## src/rtl/mem_pkg.sv

```systemverilog
// ============================================================================
// Module      : mem_pkg
// Description : Shared definitions for the MEM pipeline stage: access-size
//               encodings, FSM state type, lane helpers.
// Revision    : 1.0 - initial release
// ============================================================================
`default_nettype none

package mem_pkg;

  // Access-size encodings carried on size_i (2'b11 behaves as a word)
  localparam logic [1:0] SZ_BYTE = 2'b00;
  localparam logic [1:0] SZ_HALF = 2'b01;
  localparam logic [1:0] SZ_WORD = 2'b10;

  typedef enum logic [1:0] {
    ST_IDLE = 2'd0,
    ST_REQ  = 2'd1,
    ST_RESP = 2'd2
  } mem_state_t;

  // Byte enables for an access; half at offset 3 is truncated to the top lane
  function automatic logic [3:0] be_gen(input logic [1:0] size, input logic [1:0] off);
    logic [3:0] be;
    case (size)
      SZ_BYTE: be = 4'b0001 << off;
      SZ_HALF: be = 4'b0011 << off;
      default: be = 4'b1111;
    endcase
    return be;
  endfunction

  // Replicate store data across lanes so the enabled lanes carry the value
  function automatic logic [31:0] wdata_fmt(input logic [1:0] size, input logic [31:0] wd);
    logic [31:0] d;
    case (size)
      SZ_BYTE: d = {4{wd[7:0]}};
      SZ_HALF: d = {2{wd[15:0]}};
      default: d = wd;
    endcase
    return d;
  endfunction

  // Half needs addr[0] = 0, word needs addr[1:0] = 00
  function automatic logic is_misaligned(input logic [1:0] size, input logic [1:0] off);
    logic m;
    case (size)
      SZ_BYTE: m = 1'b0;
      SZ_HALF: m = off[0];
      default: m = (off != 2'b00);
    endcase
    return m;
  endfunction

endpackage

`default_nettype wire

```

## src/rtl/mem_load_align.sv

```systemverilog
// ============================================================================
// Module      : mem_load_align
// Description : Combinational load-data extraction: shift the addressed
//               lane down, then sign- or zero-extend to 32 bits.
// Revision    : 1.0 - initial release
// ============================================================================
`default_nettype none

module mem_load_align
  import mem_pkg::*;
(
  input  logic [31:0] rdata_i,
  input  logic [1:0]  offset_i,
  input  logic [1:0]  size_i,
  input  logic        unsigned_i,
  output logic [31:0] data_o
);

  logic [31:0] w_shifted;

  assign w_shifted = rdata_i >> {offset_i, 3'b000};

  // Select the access width and apply the requested extension
  always_comb begin
    data_o = w_shifted;
    case (size_i)
      SZ_BYTE: data_o = unsigned_i ? {24'd0, w_shifted[7:0]}
                                   : {{24{w_shifted[7]}}, w_shifted[7:0]};
      SZ_HALF: data_o = unsigned_i ? {16'd0, w_shifted[15:0]}
                                   : {{16{w_shifted[15]}}, w_shifted[15:0]};
      default: data_o = w_shifted;
    endcase
  end

endmodule

`default_nettype wire

```

## src/rtl/mem_access_stage.sv

```systemverilog
// ============================================================================
// Module      : mem_access_stage
// Description : Pipeline MEM stage. Performs data-memory loads/stores over a
//               req/ack handshake, stalls upstream while an access is in
//               flight and presents write-back fields to MEM/WB.
//               Optional macro MEM_ALIGN_CHECK_EN: misaligned half/word
//               accesses are suppressed and flagged on misalign_o.
// Revision    : 1.0 - initial release
// ============================================================================
`default_nettype none

module mem_access_stage
  import mem_pkg::*;
#(
  parameter int ADDR_W = 32
) (
  input  logic              clk_i,
  input  logic              rst_n_i,
  input  logic              valid_i,
  input  logic              MemRead_i,
  input  logic              MemWrite_i,
  input  logic              RegWrite_i,
  input  logic              Mem2Reg_i,
  input  logic [1:0]        size_i,
  input  logic              unsigned_i,
  input  logic [31:0]       ALU_data_i,
  input  logic [31:0]       WriteData_i,
  input  logic [4:0]        RDaddr_i,
  output logic              stall_o,
  output logic              RegWrite_o,
  output logic              Mem2Reg_o,
  output logic [31:0]       ReadData_o,
  output logic [31:0]       ALU_data_o,
  output logic [4:0]        RDaddr_o,
  output logic              misalign_o,
  output logic              dmem_req_o,
  output logic              dmem_we_o,
  output logic [ADDR_W-1:0] dmem_addr_o,
  output logic [3:0]        dmem_be_o,
  output logic [31:0]       dmem_wdata_o,
  input  logic              dmem_ack_i,
  input  logic [31:0]       dmem_rdata_i
);

  mem_state_t  r_state, w_state_nxt;

  logic        r_is_load, r_is_store, r_regwrite, r_mem2reg, r_unsigned, r_misalign;
  logic [1:0]  r_size;
  logic [31:0] r_alu, r_wdata, r_rdata;
  logic [4:0]  r_rd;

  logic        w_memop, w_misalign;
  logic [31:0] w_load_val;

  assign w_memop = valid_i & (MemRead_i | MemWrite_i);

`ifdef MEM_ALIGN_CHECK_EN
  assign w_misalign = is_misaligned(size_i, ALU_data_i[1:0]);
  assign misalign_o = r_misalign;
`else
  assign w_misalign = 1'b0;
  assign misalign_o = 1'b0;
`endif

  mem_load_align u_load_align (
    .rdata_i    (dmem_rdata_i),
    .offset_i   (r_alu[1:0]),
    .size_i     (r_size),
    .unsigned_i (r_unsigned),
    .data_o     (w_load_val)
  );

  // State register
  always_ff @(posedge clk_i or negedge rst_n_i) begin
    if (!rst_n_i) r_state <= ST_IDLE;
    else          r_state <= w_state_nxt;
  end

  // Next-state: misaligned accesses skip the request phase entirely
  always_comb begin
    w_state_nxt = r_state;
    case (r_state)
      ST_IDLE: if (w_memop) w_state_nxt = w_misalign ? ST_RESP : ST_REQ;
      ST_REQ:  if (dmem_ack_i) w_state_nxt = ST_RESP;
      ST_RESP: w_state_nxt = ST_IDLE;
      default: w_state_nxt = ST_IDLE;
    endcase
  end

  // Capture the access in IDLE and the load result on ack
  always_ff @(posedge clk_i or negedge rst_n_i) begin
    if (!rst_n_i) begin
      r_is_load  <= 1'b0;
      r_is_store <= 1'b0;
      r_regwrite <= 1'b0;
      r_mem2reg  <= 1'b0;
      r_unsigned <= 1'b0;
      r_misalign <= 1'b0;
      r_size     <= 2'b00;
      r_alu      <= 32'd0;
      r_wdata    <= 32'd0;
      r_rdata    <= 32'd0;
      r_rd       <= 5'd0;
    end else begin
      r_misalign <= (r_state == ST_IDLE) & w_memop & w_misalign;
      if ((r_state == ST_IDLE) && w_memop) begin
        r_is_load  <= MemRead_i;
        r_is_store <= MemWrite_i;
        r_regwrite <= RegWrite_i;
        r_mem2reg  <= Mem2Reg_i;
        r_unsigned <= unsigned_i;
        r_size     <= size_i;
        r_alu      <= ALU_data_i;
        r_wdata    <= wdata_fmt(size_i, WriteData_i);
        r_rd       <= RDaddr_i;
      end
      if ((r_state == ST_REQ) && dmem_ack_i) r_rdata <= w_load_val;
    end
  end

  // Memory port is driven only from latched state
  assign dmem_req_o   = (r_state == ST_REQ);
  assign dmem_we_o    = (r_state == ST_REQ) & r_is_store;
  assign dmem_addr_o  = {r_alu[ADDR_W-1:2], 2'b00};
  assign dmem_be_o    = be_gen(r_size, r_alu[1:0]);
  assign dmem_wdata_o = r_wdata;

  // Write-back outputs: pass-through, bubble while stalled, latched in RESP
  always_comb begin
    stall_o    = 1'b0;
    RegWrite_o = RegWrite_i;
    Mem2Reg_o  = Mem2Reg_i;
    ReadData_o = 32'd0;
    ALU_data_o = ALU_data_i;
    RDaddr_o   = RDaddr_i;
    case (r_state)
      ST_IDLE: begin
        if (w_memop) begin
          stall_o    = 1'b1;
          RegWrite_o = 1'b0;
          Mem2Reg_o  = 1'b0;
        end
      end
      ST_REQ: begin
        stall_o    = 1'b1;
        RegWrite_o = 1'b0;
        Mem2Reg_o  = 1'b0;
        ALU_data_o = r_alu;
        RDaddr_o   = r_rd;
      end
      ST_RESP: begin
        RegWrite_o = r_regwrite & ~r_misalign;
        Mem2Reg_o  = r_mem2reg & ~r_misalign;
        ReadData_o = (r_is_load & ~r_misalign) ? r_rdata : 32'd0;
        ALU_data_o = r_alu;
        RDaddr_o   = r_rd;
      end
      default: ;
    endcase
  end

endmodule

`default_nettype wire

```

## config.mk

```make
export PLATFORM = asap7
export DESIGN_NAME = mem_access_stage
export DESIGN_NICKNAME = d
export VERILOG_FILES = /design/src/rtl/mem_pkg.sv /design/src/rtl/mem_load_align.sv /design/src/rtl/mem_access_stage.sv
export SDC_FILE = /design/constraint.sdc
export NUM_CORES = 1
export LEC_CHECK = 0
export BUFFER_PORTS_ARGS = -buffer_cell BUFx4_ASAP7_75t_R
export CORE_MARGIN = 1.5
export CORE_UTILIZATION = 50
export CORNER = TC
export DETAILED_ROUTE_END_ITERATION = 12
export MAX_ROUTING_LAYER = M5
export PLACE_DENSITY = 0.85
export SKIP_LAST_GASP = 1
export SLEW_MARGIN = 5
export SYNTH_ARGS = -nofsm -noshare
export SYNTH_HDL_FRONTEND = slang
export SYNTH_SLANG_ARGS = --single-unit
```

## constraint.sdc

```tcl
# times in ps, capacitances in fF
create_clock -name clk_i -period 317 [get_ports clk_i]
set_input_delay 31.7 -clock clk_i [delete_from_list [all_inputs] [get_ports clk_i]]
set_output_delay 31.7 -clock clk_i [all_outputs]
set_load 5 [all_outputs]
```

After elaboration in Yosys (flattened, before gate mapping)
Cells that the tools add are included.

storage, ports and cells
  output and inout port bits = 143
  register bits = 110
  logic and storage cells = 48

cells by class
  reductions and logical operators = 7
  bitwise operators = 3
  eq/ne operators = 6
  shift-type cells = 3
  muxes and demuxes = 18

operator list
  cell                                                  count
  two-way mux 32 bit                                    5
  case mux 32 bit (2 select lines)                      2
  >> shifter 32 x 5 -> 32 bit                           1
  case mux 4 bit (2 select lines)                       1
  equality test 2 x 1 -> 1 bit (second input constant)  3
  zero test 2 bit                                       3
  case mux 1 bit (3 select lines)                       2
  two-way mux 5 bit                                     1
  two-way mux 2 bit                                     2
  case mux 2 bit (2 select lines)                       1
  << shifter 1 x 2 -> 4 bit (first input constant)      1
  << shifter 2 x 2 -> 4 bit (first input constant)      1
  two-way mux 1 bit                                     3
  bitwise AND 1 bit                                     2
  equality test 2 bit (second input constant)           1
  logical AND 1 bit                                     2
  != test 2 x 1 -> 1 bit (second input constant)        1
  != test 2 bit (second input constant)                 1
  case mux 1 bit (2 select lines)                       1
  AND reduction 2 bit                                   1
  OR reduction 2 bit                                    1
  bitwise OR 1 bit                                      1

Longest topological paths before layout
Gate-level depths: netlist of the first run.

  depth after elaboration = 4
  gate-level depth with buffers = 8

By module
From an unflattened synthesis of the first run, not the netlist that was laid out.

second synthesis, totals
  cell total of the unflattened synthesis = 809
  area total of the unflattened synthesis = 100.733 µm²

by module, submodules not included
  module            sequential area each (µm²)  cells each  instances  area each (µm²)
  mem_access_stage  41.699                      661         1          87.713
  mem_load_align    0.000                       148         1          13.020

Worst setup path before layout of the first run
OpenSTA, ideal clock, no wires.

  kind = register to output
  from = register r_state[1]
  to = output port stall_o
  required time = 285.3 ps
  setup slack = 22.4 ps
  data arrival time = 262.9 ps
  cell stages (with the launch flop) = 8
  buffers on the path = 3
  cell sequence = DFFASRHQNx1 AND2x2 OA21x2 BUFx3 NAND2x2 BUFx2 BUFx3 NAND2x1

between the ends
  longest elaborated chain between the ends = 2
  elaborated cells between the ends (all ways) = 3

ends and longest elaborated chain
  what                                                                    line                     source
  start, declared                                                         mem_access_stage.sv:45   mem_state_t r_state, w_state_nxt;
  start signal, assigned                                                  mem_access_stage.sv:76   else r_state <= w_state_nxt;
  equality test 2 x 1 -> 1 bit / zero test 2 bit (equally long branches)  mem_access_stage.sv:136  case (r_state)
  case mux 1 bit (2 select lines) *                                       mem_access_stage.sv:136
  end, declared                                                           mem_access_stage.sv:29   output logic stall_o,

Mark *: on every way between the ends. The rest lies on a longest branch, timed or not.

Final worst setup path of the first run
  from = register r_state[1]
  to = output port ALU_data_o[6]

between the ends
  longest elaborated chain between the ends = 3
  elaborated cells between the ends (all ways) = 4

ends and longest elaborated chain
  what                                                                        line                     source
  equality test 2 x 1 -> 1 bit / equality test 2 bit (equally long branches)  mem_access_stage.sv:136
  OR reduction 2 bit (no line) *                                              n/a
  two-way mux 32 bit *                                                        mem_access_stage.sv:136
  end, declared                                                               mem_access_stage.sv:33   output logic [31:0] ALU_data_o,

Marked as above.

==> results.md, run 1 <==
- The run finished, with violations left.
- The checks that failed: negative setup slack.
- The root buffer cell is BUFx4.
- The post-detailed-route DRC marker count is 0.
- The number of standard-cell rows in the floorplan is 51.
- STA classifies the critical path endpoint as a primary output.
- The number of global-route vias before repair is 8,018.
- In this run the cell area measured after placement is 128 um2.
- Sorting the synthesized cells by area gives the leading types as DFFASRHQNx1 (42%), AO21x1 (11%), NOR2x1 (7.5%).
- The post-synthesis instance area is 98.6 um2.
- The max-capacitance violation count is 0.
- Synthesis inferred 110 register bits.
- The number of inserted diodes is 0.
- The number of warnings printed during yosys synthesis is 1.
- The data arrival at the endpoint of the critical path is 317 ps.
- The final RePlAce weighted congestion is 0.672.
- From left edge to right edge, the die measures 17.0 um.
- The clock network fraction of total power is 0.096.
- CTS built an H-tree with a depth of 3.
- The mean instance size in the synthesized netlist is 0.127 um2.
- The final setup skew is 4.30 ps.
- In the finished design, the share of the clock period the worst path needs comes to 1.10.
- The number of buffers added by the clock tree synthesis step is 9.
- For this design the total switching power over the nets is 1.05 mW.
- In the final layout, the share of cells above drive strength 1 is 0.436.
- The final-report hold violation count is 0.
- After layout, the minimum clock period comes to 349 ps.
- The sequential fraction of design power is 0.315.
- In the final design database the tool counted 1,277 nets.
- Across all setup checks in the final design, the least slack found is -32.1 ps.
- The global routing usage summed across all routing layers is 0.151.
- The total non-filler cell area in the finished layout is 144 um2.
- Entering global routing, the biggest net connects 44 pins.
- Setup repair after global routing could not meet its margin everywhere.
- The internal power of the cells totals 1.40 mW.
- The share of the synthesized area in the top cell type is 0.423.
- Wires add up to 3040 um.
- The proportion of total power due to net switching is 0.430.
- Relative to the synthesized area, the layout overhead comes to 46.0%.
- The average vias per placed instance is 7.04.
- The number of cells in the finished layout apart from fillers is 1,272.
- Dividing total power by cell area gives a power density of 17,000 nW/um2.
- The post-layout utilization of the core is 0.748.
- The largest total area in the synthesized netlist belongs to DFFASRHQNx1.
- Counting the fill cells in the layout gives 848.
- The longest clock path from root to sink contains 2 buffers.
- In this run the vertical extent of the chip is 17.0 um.
- By startpoint and endpoint, the worst setup path is classified as reg -> out.
- The total negative setup slack is -1349 ps.
- The initial utilization of the core area, before any placement, comes to 0.512.
- Clock tree synthesis found a total of 110 sinks.
- The first-pass GRT wire length is 4260 um.
- The transition at the pin with the smallest max-transition slack is 126 ps.
- At the worst endpoint, the required time is 285 ps.
- The sum of net half-perimeters after detailed placement is 2070 um.
- The final-report max-slew violation count came to 0.
- The clock reaches the later pin of the worst-skew pair after 67 ps.
- The post-placement worst setup slack is 24.1 ps.
- The worst setup path is launched from a register.
- The standby leakage power is 122 nW.
- Power comes to 2.45 mW.
- The largest fanout of any net on the critical path is 7.
- The mean routed wirelength per cell is 2.39 um.
- The path class of the tightest hold or removal check is in -> reg.
- Port buffering added 251 buffers.
- The netlist uses 28 different library cells.
- Detailed routing inserted a total of 8,949 vias.
- After clock tree synthesis, the clock-pin slew on the worst setup and hold paths is 31 ps.
- The maximum frequency from static timing analysis is 2.86 GHz.
- The number of detailed-routing iterations run before antenna repair is 5.
- In this run the tightest slew margin relative to its limit is 0.605.
- Setup violations remaining at the end of the flow were counted as 77.
- The CTS tree is built.
- Across all hold checks on the routed design, the worst slack comes to 2.79 ps.
- The floorplan step defined a die boundary enclosing 291 um2.
- The residual overflow from global routing is 0.
- The core box area is 193 um2.
- In this run the remaining antenna-violating nets after routing total 0.
- The cell count after placement is 1,170.
- The sequential area share after synthesis is 0.423.
- IR analysis of the VDD net gives a maximum drop of 5.58 mV.
- The slack of the worst reg-to-reg path is -5 ps.
- The cell count after synthesis is 775.
- Of the total power, combinational logic draws 0.588.
- The first-iteration detailed-routing DRC count is 307.
- During I/O placement, the number of pins put on the boundary was 255.
==> repair_timing <==
item | 4_1_cts | 5_1_grt
setup buffers | 7 | 10
hold endpoints to repair | 92 | 10
hold buffers | 48 | 10
pin swaps | 3 | 3
gates resized for setup | 57 | 173
gates cloned | 5 | 7
endpoints found under the setup margin | 73 | 71
==> layout make-up <==
type | instances | area (um2) | share of cell area
clock inverter | 2 | 0.146 | 0.00101
multi-input combinational | 470 | 47.9 | 0.333
timing repair buffer | 362 | 40.2 | 0.279
tie | 113 | 4.94 | 0.0343
clock buffer | 14 | 1.72 | 0.0120
sequential | 110 | 41.7 | 0.290
inverter | 99 | 4.36 | 0.0303
tap | 102 | 2.97 | 0.0207
==> registers in the layout, indices dropped and copies added, names as in the netlist <==
register      cells
dmem_wdata_o     32
r_alu            32
r_is_load         1
r_is_store        1
r_mem2reg         1
r_rd              5
r_rdata          32
r_regwrite        1
r_size            2
r_state           2
r_unsigned        1
==> power groups by stage <==
stage	logic, mW	registers, mW	clock network (mW)
floorplan	0.920	0.734	0
global placement	1.23	0.755	0
detailed placement	1.24	0.757	0
CTS	1.29	0.744	0.236
global route	1.49	0.781	0.248
finish	1.44	0.773	0.235
==> synthesized netlist by cell type, drive strengths merged <==
cell type    n
OR3         18
AND3        46
AND4         2
TIELO        1
AO22         8
INV         99
OR2          9
AOI21       32
TIEHI        1
AO21       128
OAI21        9
OA21        26
AO32         2
AND2        21
OR4          1
AO211        1
AOI221       1
DFFASRHQN  110
BUF         94
OA211       26
NOR2        85
AOI22       16
NAND2       38
XNOR2        1
==> placed cells by master (no fill, tap or decap), types with 8 or more instances in the layout <==
cell type and instances:
BUFx4 189, AO21x1 128, DFFASRHQNx1 110, TIEHIx1 110, INVx1 98, BUFx6f 82, BUFx2 60, AND3x1 46
NOR2x2 44, NOR2x1 41, NAND2x1 36, AOI21x1 32, BUFx3 28, OA21x2 26, OA211x2 26, AND2x2 20
OR3x1 17, AOI22x1 16, OR2x2 9, OAI21x1 9, BUFx12f 9, AO22x1 8
==> cells by family (layout without fill, tap and decap cells) <==
| group | Yosys count | count (layout) | share of synthesized area |
|---|---|---|---|
| AOI/OAI and AO/OA | 249 | 249 | 0.261 |
| other | 2 | 113 | 0.000887 |
| DFF | 110 | 110 | 0.423 |
| and+or+nand+nor | 220 | 220 | 0.197 |
| buffers and inverters | 193 | 477 | 0.117 |
| xor gates and xnor gates | 1 | 1 | 0.00163 |
==> final timing paths <==
path	start	to	depth (start not counted)
max	r_state[1]	ALU_data_o[6]	7
min	WriteData_i[6]	dmem_wdata_o[6]	3
max reg2reg	r_state[1]	r_rd[0]	8
min reg2reg	dmem_wdata_o[30]	dmem_wdata_o[30]	1
max in group asynchronous	rst_n_i	dmem_wdata_o[10]	4
min in group asynchronous	rst_n_i	r_alu[25]	3
==> critical path, stage by stage (launching register included) <==
cell,delay [ps]
DFFASRHQNx1,69
BUFx3,27
XNOR2x2,44
BUFx6f,27
BUFx12f,19
NOR2x1,11
AO21x1,27
BUFx6f,21
==> layer usage <==
metal | up-vias | global-route usage | routed length [um]
M1 | 3176 | - | -
M2 | 4716 | 0.255 | 945
M3 | 878 | 0.225 | 1460
M4 | 179 | 0.0486 | 449
M5 | 0 | 0.0434 | 178
M6 | 0 | - | 0
M7 | - | - | 0
(Power assumes the default switching activity.)
==> run 2, diff against run 1 <==
Settings changed: PLACE_DENSITY 0.85 to unset, PLACE_DENSITY_LB_ADDON set to 0.05.
==> run 2 against run 1 <==
Net effect:
- largest power group unchanged
- register-to-register slack gained 22 ps
- global-route usage rose by 0.36 points
- final cell count increased by 2.0%
- combinational power is essentially flat
- the flow still finishes with violations (negative setup slack)
==> results.md, run 2 (synthesized netlist as in run 1, its figures left out) <==
- The relative area change from synthesis to final layout is 48.3%.
- The post-placement worst setup slack is -1.16 ps (-25.2 ps).
- The standby leakage power was 124 nW (+1.5%).
- The die area came to 291 um2 (unchanged).
- The area occupied by registers is 41.7 um2 (unchanged).
- The final setup violation count is 70 (-9.1%).
- The worst-case vdd ir drop is 4.83 mV (-13%).
- The final setup skew came to 5.71 ps (+1.40 ps).
- The maximum frequency from static timing analysis is 2.88 GHz (+0.71%).
- The pin count of the biggest net entering global routing is 48 (+9.1%).
- The number of standard-cell rows in the floorplan is 51 (unchanged).
- The share of layout cells above drive strength 1 is 0.459 (+0.0227).
- The number of global-route vias before repair came to 8,090 (+0.90%).
- The critical path endpoint category is a primary output.
- The insertion delay of the later-clocked pin in the worst-skew pair is 71 ps (+4 ps).
- The worst setup path is of the reg -> out kind.
- The sum of net half-perimeters after detailed placement is 2020 um (-2.4%).
- The final RePlAce weighted congestion was 0.686 (+2.0%).
- The global routing usage summed across all routing layers came to 0.155 (+0.00363).
- The vertical die dimension came to 17.0 um (unchanged).
- The post-detailed-route DRC marker count is 0 (unchanged).
- The M4 routing resource usage after global routing was 0.0498 (+0.00123).
- The total via count after detailed routing is 8,684 (-3.0%).
- The number of detailed-routing iterations run before antenna repair was 4 (-1).
- The transition at the pin with the smallest max-transition slack is 174 ps (+47.7 ps).
- The largest fanout of any net on the critical path is 8 (+1).
- The core box area is 193 um2 (unchanged).
- The setup slack after layout is -29.7 ps (+2.45 ps).
- The min-delay analysis places its worst path in the category in -> async.
- The routed wire length is 2880 um (-5.2%).
- The M3 track demand over resource in global routing is 0.226 (+0.00136).
- The first-iteration detailed-routing DRC count was 167 (-46%).
- The data required time of the worst path is 285 ps (about the same).
- Setup repair after global routing could not meet its margin everywhere.
- The final critical-path required period is 347 ps (-2.45 ps).
- The total number of clock tree sinks is 110 (unchanged).
- The mean routed wirelength per cell is 2.22 um (-7.1%).
- The total M4 wirelength after detailed routing is 367 um (-18%).
- The number of buffers added by the clock tree synthesis step is 9 (unchanged).
- The clock transition at the registers of the reported paths is 34 ps (+2 ps).
- The final worst hold slack was 2.11 ps (-0.675 ps).
- The run finished, with violations left.
- The final reports fail on negative setup slack.
- The root buffer cell chosen for the clock tree is BUFx4.
- The most common library cell in the layout ignoring fill and taps is BUFx4.
- The total negative setup slack is -1106 ps (+243 ps).
- The average vias per placed instance is 6.70 (-4.8%).
- The fill cell instance count of the final layout is 1,000 (+18%).
- The maximum buffer depth of the clock tree was 2 (unchanged).
- The first-pass GRT wire length was 4350 um (+1.9%).
- The worst setup path is launched from a register.
- The sum of M3 wire segment lengths after detailed routing is 1340 um (-8.3%).
- In this run the most used layer during global routing was M2.
- The total of buffers placed on input and output ports came to 251 (unchanged).
- The residual overflow from global routing is 0 (unchanged).
- TritonCTS built the clock tree.
- The number of inserted diodes is 0 (unchanged).
- The M2 capacity usage during global routing is 0.267 (+0.0118).
- In the layout the commonest cells are BUFx4 (195), AO21x1 (128), DFFASRHQNx1 (110), TIEHIx1 (110), INVx1 (96).
- The die span in x came to 17.0 um (unchanged).
- The multi-input gate area in the final layout is 48.7 um2 (+1.7%).
- The data arrival at the endpoint of the critical path is 315 ps (-2 ps).
- The number of nets in the finished design is 1,302 (+2.0%).
- The post-route clock period utilization is 1.09 (-0.00774).
- The final-report hold violation count is 0 (unchanged).
- The worst-case headroom to the max-slew limit is 0.457 (-0.149).
- The final-report max-slew violation count is 0 (unchanged).
- The starting utilization of the core area is 0.512 (unchanged).
- The count of antenna-violating nets left after detailed routing is 0 (unchanged).
- The power density over cell area was 16,600 nW/um2 (-2.5%).
- The number of top-level pins is 255 (unchanged).
- The max-capacitance violation count came to 0 (unchanged).
- The routed length on M2 is 1010 um (+6.3%).
- The number of levels the H-tree was split into is 3 (unchanged).
run 2: per-stage QoR:
stage,utilization,instance area [um2],power [mW],cells
5_1_grt,0.759,146,2.50,1297
6_report,0.759,146,2.43,1297
2_1_floorplan,-,103,1.65,886
3_3_place_gp,0.662,127,1.99,1169
3_5_place_dp,0.662,127,1.99,1169
4_1_cts,0.745,143,2.38,1280
run 2: area by class of cell:
type	count	area share
Tap cell	102	0.0203
Inverter	99	0.0301
Clock buffer	10	0.00748
Sequential cell	110	0.285
Multi-Input combinational cell	471	0.333
Tie cell	113	0.0338
Clock inverter	6	0.00598
Timing Repair Buffer	386	0.284
run 2: layer usage:
layer | share of wire | vias to the layer above
M6 | 0 | 0
M2 | 0.35 | 4610
M7 | 0 | -
M1 | - | 3226
M5 | 0.057 | 0
M4 | 0.13 | 148
M3 | 0.47 | 700
run 2: final timing paths:
| check | from | to | slack (ps) | cells past startpoint |
|---|---|---|---|---|
| max reg2reg | r_state[1] | dmem_wdata_o[9] | 17 | 6 |
| min reg2reg | dmem_wdata_o[26] | dmem_wdata_o[26] | 55 | 1 |
| min | rst_n_i | dmem_wdata_o[24] | 2 | 3 |
| max | r_state[0] | ALU_data_o[4] | -30 | 7 |
| max in group asynchronous | rst_n_i | dmem_wdata_o[2] | 206 | 4 |
| min in group clk_i | WriteData_i[16] | dmem_wdata_o[16] | 3 | 4 |
run 2: worst max-delay path, stage by stage, from the launching register on:
cell and delay [ps]:
DFFASRHQNx1 71, BUFx3 27, XNOR2x2 37, BUFx6f 26, BUFx12f 21, NOR2x2 10, AO21x1 27, BUFx6f 21
run 2: power breakdown:
part | switching [mW] | leakage (nW) | internal, mW
logic | 0.756 | 102 | 0.665
registers | 0.159 | 19.5 | 0.615
clock network | 0.156 | 2.15 | 0.0756
run 2: timing repair:
item                                   in CTS  in global routing
pin swaps                                   4                  3
endpoints found under the hold margin     117                 17
cloned                                     10                  0
setup endpoints to repair                  82                 75
resized for setup                         198                 37
setup buffers                              17                  2
hold buffers                               68                 17
==> run 3, diff against run 2 <==
Settings changed: CORE_ASPECT_RATIO set to 0.9.
==> run 3 against run 2 <==
Net effect:
- the flow still finishes with violations (negative setup slack)
- register-to-register slack got worse by 15 ps
- non-clock buffer count decreased by 20
- total power down 5.0%
- clock-buffer cell count is 2 higher
- highest routed layer unchanged
==> results.md, run 3 (synthesized netlist as in run 1, its figures left out) <==
- The flow ran to the end, but the final reports show violations.
- The checks that failed: negative setup slack.
- The hold path startpoint is WriteData_i[22].
- The final RePlAce weighted congestion is 0.629 (-8.2%).
- The number of top-level pins is 255 (unchanged).
- The endpoint of the most critical register-to-register path is r_rd[0].
- The critical path endpoint category is a primary output.
- The transition at the pin with the smallest max-transition slack is 118 ps (-56.3 ps).
- The pin count of the biggest net entering global routing is 41 (-15%).
- The post-placement worst setup slack is 19.3 ps (+20.5 ps).
- The final setup skew is 4.69 ps (-1.01 ps).
- The data arrival at the endpoint of the critical path was 302 ps (-13 ps).
- The final-report hold violation count is 0 (unchanged).
- The total via count after detailed routing is 8,395 (-3.3%).
- The starting utilization of the core area is 0.516 (+0.00410).
- The max-capacitance violation count was 0 (unchanged).
- The die span in x came to 17.8 um (+4.5%).
- The min-delay analysis places its worst path in the category in -> reg.
- The M2 capacity usage during global routing came to 0.241 (-0.0257).
- The M4 routing resource usage after global routing came to 0.0433 (-0.00656).
- TritonCTS built the clock tree.
- The layer flagged by global routing as most heavily used is M2.
- The worst hold path cell count is 4.
- The total negative setup slack came to -805 ps (+301 ps).
- The count of antenna-violating nets left after detailed routing is 0 (unchanged).
- The slack of the worst reg-to-reg path was 2 ps (-15 ps).
- The type of the worst setup path is reg -> out.
- The path depth of the worst reg2reg path was 8 (+2).
- The worst setup path is launched from a register.
- The maximum buffer depth of the clock tree is 2 (unchanged).
- The vertical die dimension is 16.3 um (-4.2%).
- The sum of net half-perimeters after detailed placement is 2000 um (-1.4%).
- The insertion delay of the later-clocked pin in the worst-skew pair is 69 ps (-2 ps).
- The final-report max-slew violation count is 0 (unchanged).
- The end point of the most critical hold path is dmem_wdata_o[22].
- The final critical-path required period was 334 ps (-12.5 ps).
- The mean routed wirelength per cell is 2.13 um (-3.9%).
- The worst-case vdd ir drop is 5.29 mV (+9.6%).
- The final worst hold slack is 5.21 ps (+3.09 ps).
- The share of layout cells above drive strength 1 is 0.409 (-0.0497).
- The first-iteration detailed-routing DRC count is 196 (+17%).
- The number of nets in the finished design was 1,281 (-1.6%).
- The first-pass GRT wire length is 4090 um (-5.8%).
- The number of levels the H-tree was split into is 3 (unchanged).
- The residual overflow from global routing is 0 (unchanged).
- The global routing usage summed across all routing layers is 0.142 (-0.0131).
- The power consumption is 2.31 mW (-5.0%).
- Setup repair after global routing could not meet its margin everywhere.
- The post-route clock period utilization was 1.05 (-0.0395).
- The M3 track demand over resource in global routing is 0.211 (-0.0155).
- The total of buffers placed on input and output ports is 251 (unchanged).
- The die area is 291 um2 (about the same).
- The standby leakage power was 110 nW (-11%).
- The power density over cell area is 16,700 nW/um2 (+0.67%).
- The worst-case headroom to the max-slew limit was 0.632 (+0.176).
- The clock transition at the registers of the reported paths was 31 ps (-2 ps).
- Compared with the post-synthesis result, the final layout area differs by 40.0%.
- The data required time of the worst path is 285 ps (about the same).
- The number of standard-cell rows in the floorplan was 48 (-5.9%).
- The number of buffers added by the clock tree synthesis step is 9 (unchanged).
- The largest fanout of any net on the critical path came to 9 (+1).
- The post-layout utilization of the core is 0.723 (-0.0367).
- The library cell used most frequently in the layout, excluding fill and tap cells, is BUFx4.
- The average vias per placed instance came to 6.61 (-1.3%).
- In this run the critical register-to-register path is launched from r_state[0].
- The final setup violation count was 71 (+1.4%).
- The core box area is 191 um2 (-0.79%).
- The library cells used most frequently in the layout, excluding fill and tap cells, are BUFx4 (243), AO21x1 (128), DFFASRHQNx1 (110), TIEHIx1 (110), INVx1 (97).
- The number of inserted diodes is 0 (unchanged).
- The setup slack after layout is -17.1 ps (+12.5 ps).
- The root buffer cell chosen for the clock tree is BUFx4.
- The number of global-route vias before repair is 7,766 (-4.0%).
- The post-detailed-route DRC marker count is 0 (unchanged).
- The total number of clock tree sinks is 110 (unchanged).
- The routed wire length came to 2710 um (-5.9%).
- The number of detailed-routing iterations run before antenna repair came to 4 (unchanged).
- The maximum frequency from static timing analysis is 2.99 GHz (+3.7%).
## run 3: changes by cell type in the layout (fill, tap and decap cells not counted), sizes merged
cell | previous run | this run
CKINVDC | 1 | 0
INV | 104 | 103
XNOR2 | 2 | 1
BUF | 396 | 378
## run 3: final cells by class
type	count	area [um2]
clock buffer	12	1.50
multi-input combinational	470	45.8
inverter	99	4.36
timing repair buffer	366	36.5
sequential	110	41.7
tap	96	2.80
clock inverter	4	0.437
fill	1011	53.0
tie	113	4.94
## run 3: worst max path at each step
stage                     from             end  slack [ps]  depth (start not counted)
detailed placement    r_alu[1]     r_rdata[26]          19                          6
floorplan           r_state[1]         stall_o          22                          7
global placement      r_alu[1]     r_rdata[28]          24                          6
CTS                 r_state[0]  ALU_data_o[21]         -22                          5
finish              r_state[1]  ALU_data_o[17]         -17                          6
global route        r_state[0]  ReadData_o[28]         -31                          6
## run 3: layer usage
layer	share of wire	routed length, um	vias up
M7	0	0	-
M6	0	0	0
M5	0.063	170	0
M4	0.12	313	164
M3	0.47	1280	610
M2	0.35	950	4437
M1	-	-	3184
## run 3: stage by stage
| stage | instance area [um2] | cells |
|---|---|---|
| detailed placement | 127 | 1162 |
| CTS | 135 | 1255 |
| global placement | 127 | 1162 |
| floorplan | 103 | 886 |
| finish | 138 | 1270 |
| global route | 138 | 1270 |
## run 3: power breakdown
group          leakage, nW  internal, mW  total, mW  switching [mW]
clock                 2.49        0.0969      0.243           0.146
combinational         87.6         0.603       1.31           0.710
sequential            19.5         0.614      0.749           0.135
total                  110          1.31       2.31           0.991
## run 3: worst max-delay path, cell delays in order, from the launching register on
cell         delay (ps)
DFFASRHQNx1          77
XNOR2x2              42
BUFx6f               23
BUFx10               25
NOR2x1               11
AO21x1               23
BUFx4                30
## run 3: what timing repair did
| action | in CTS | in global routing |
|---|---|---|
| hold endpoints to repair | 109 | 12 |
| pin swaps | 3 | 3 |
| cloned | 2 | 2 |
| setup buffers | 11 | 3 |
| setup endpoints to repair | 74 | 75 |
| hold buffers | 64 | 11 |
| gates resized for setup | 14 | 49 |
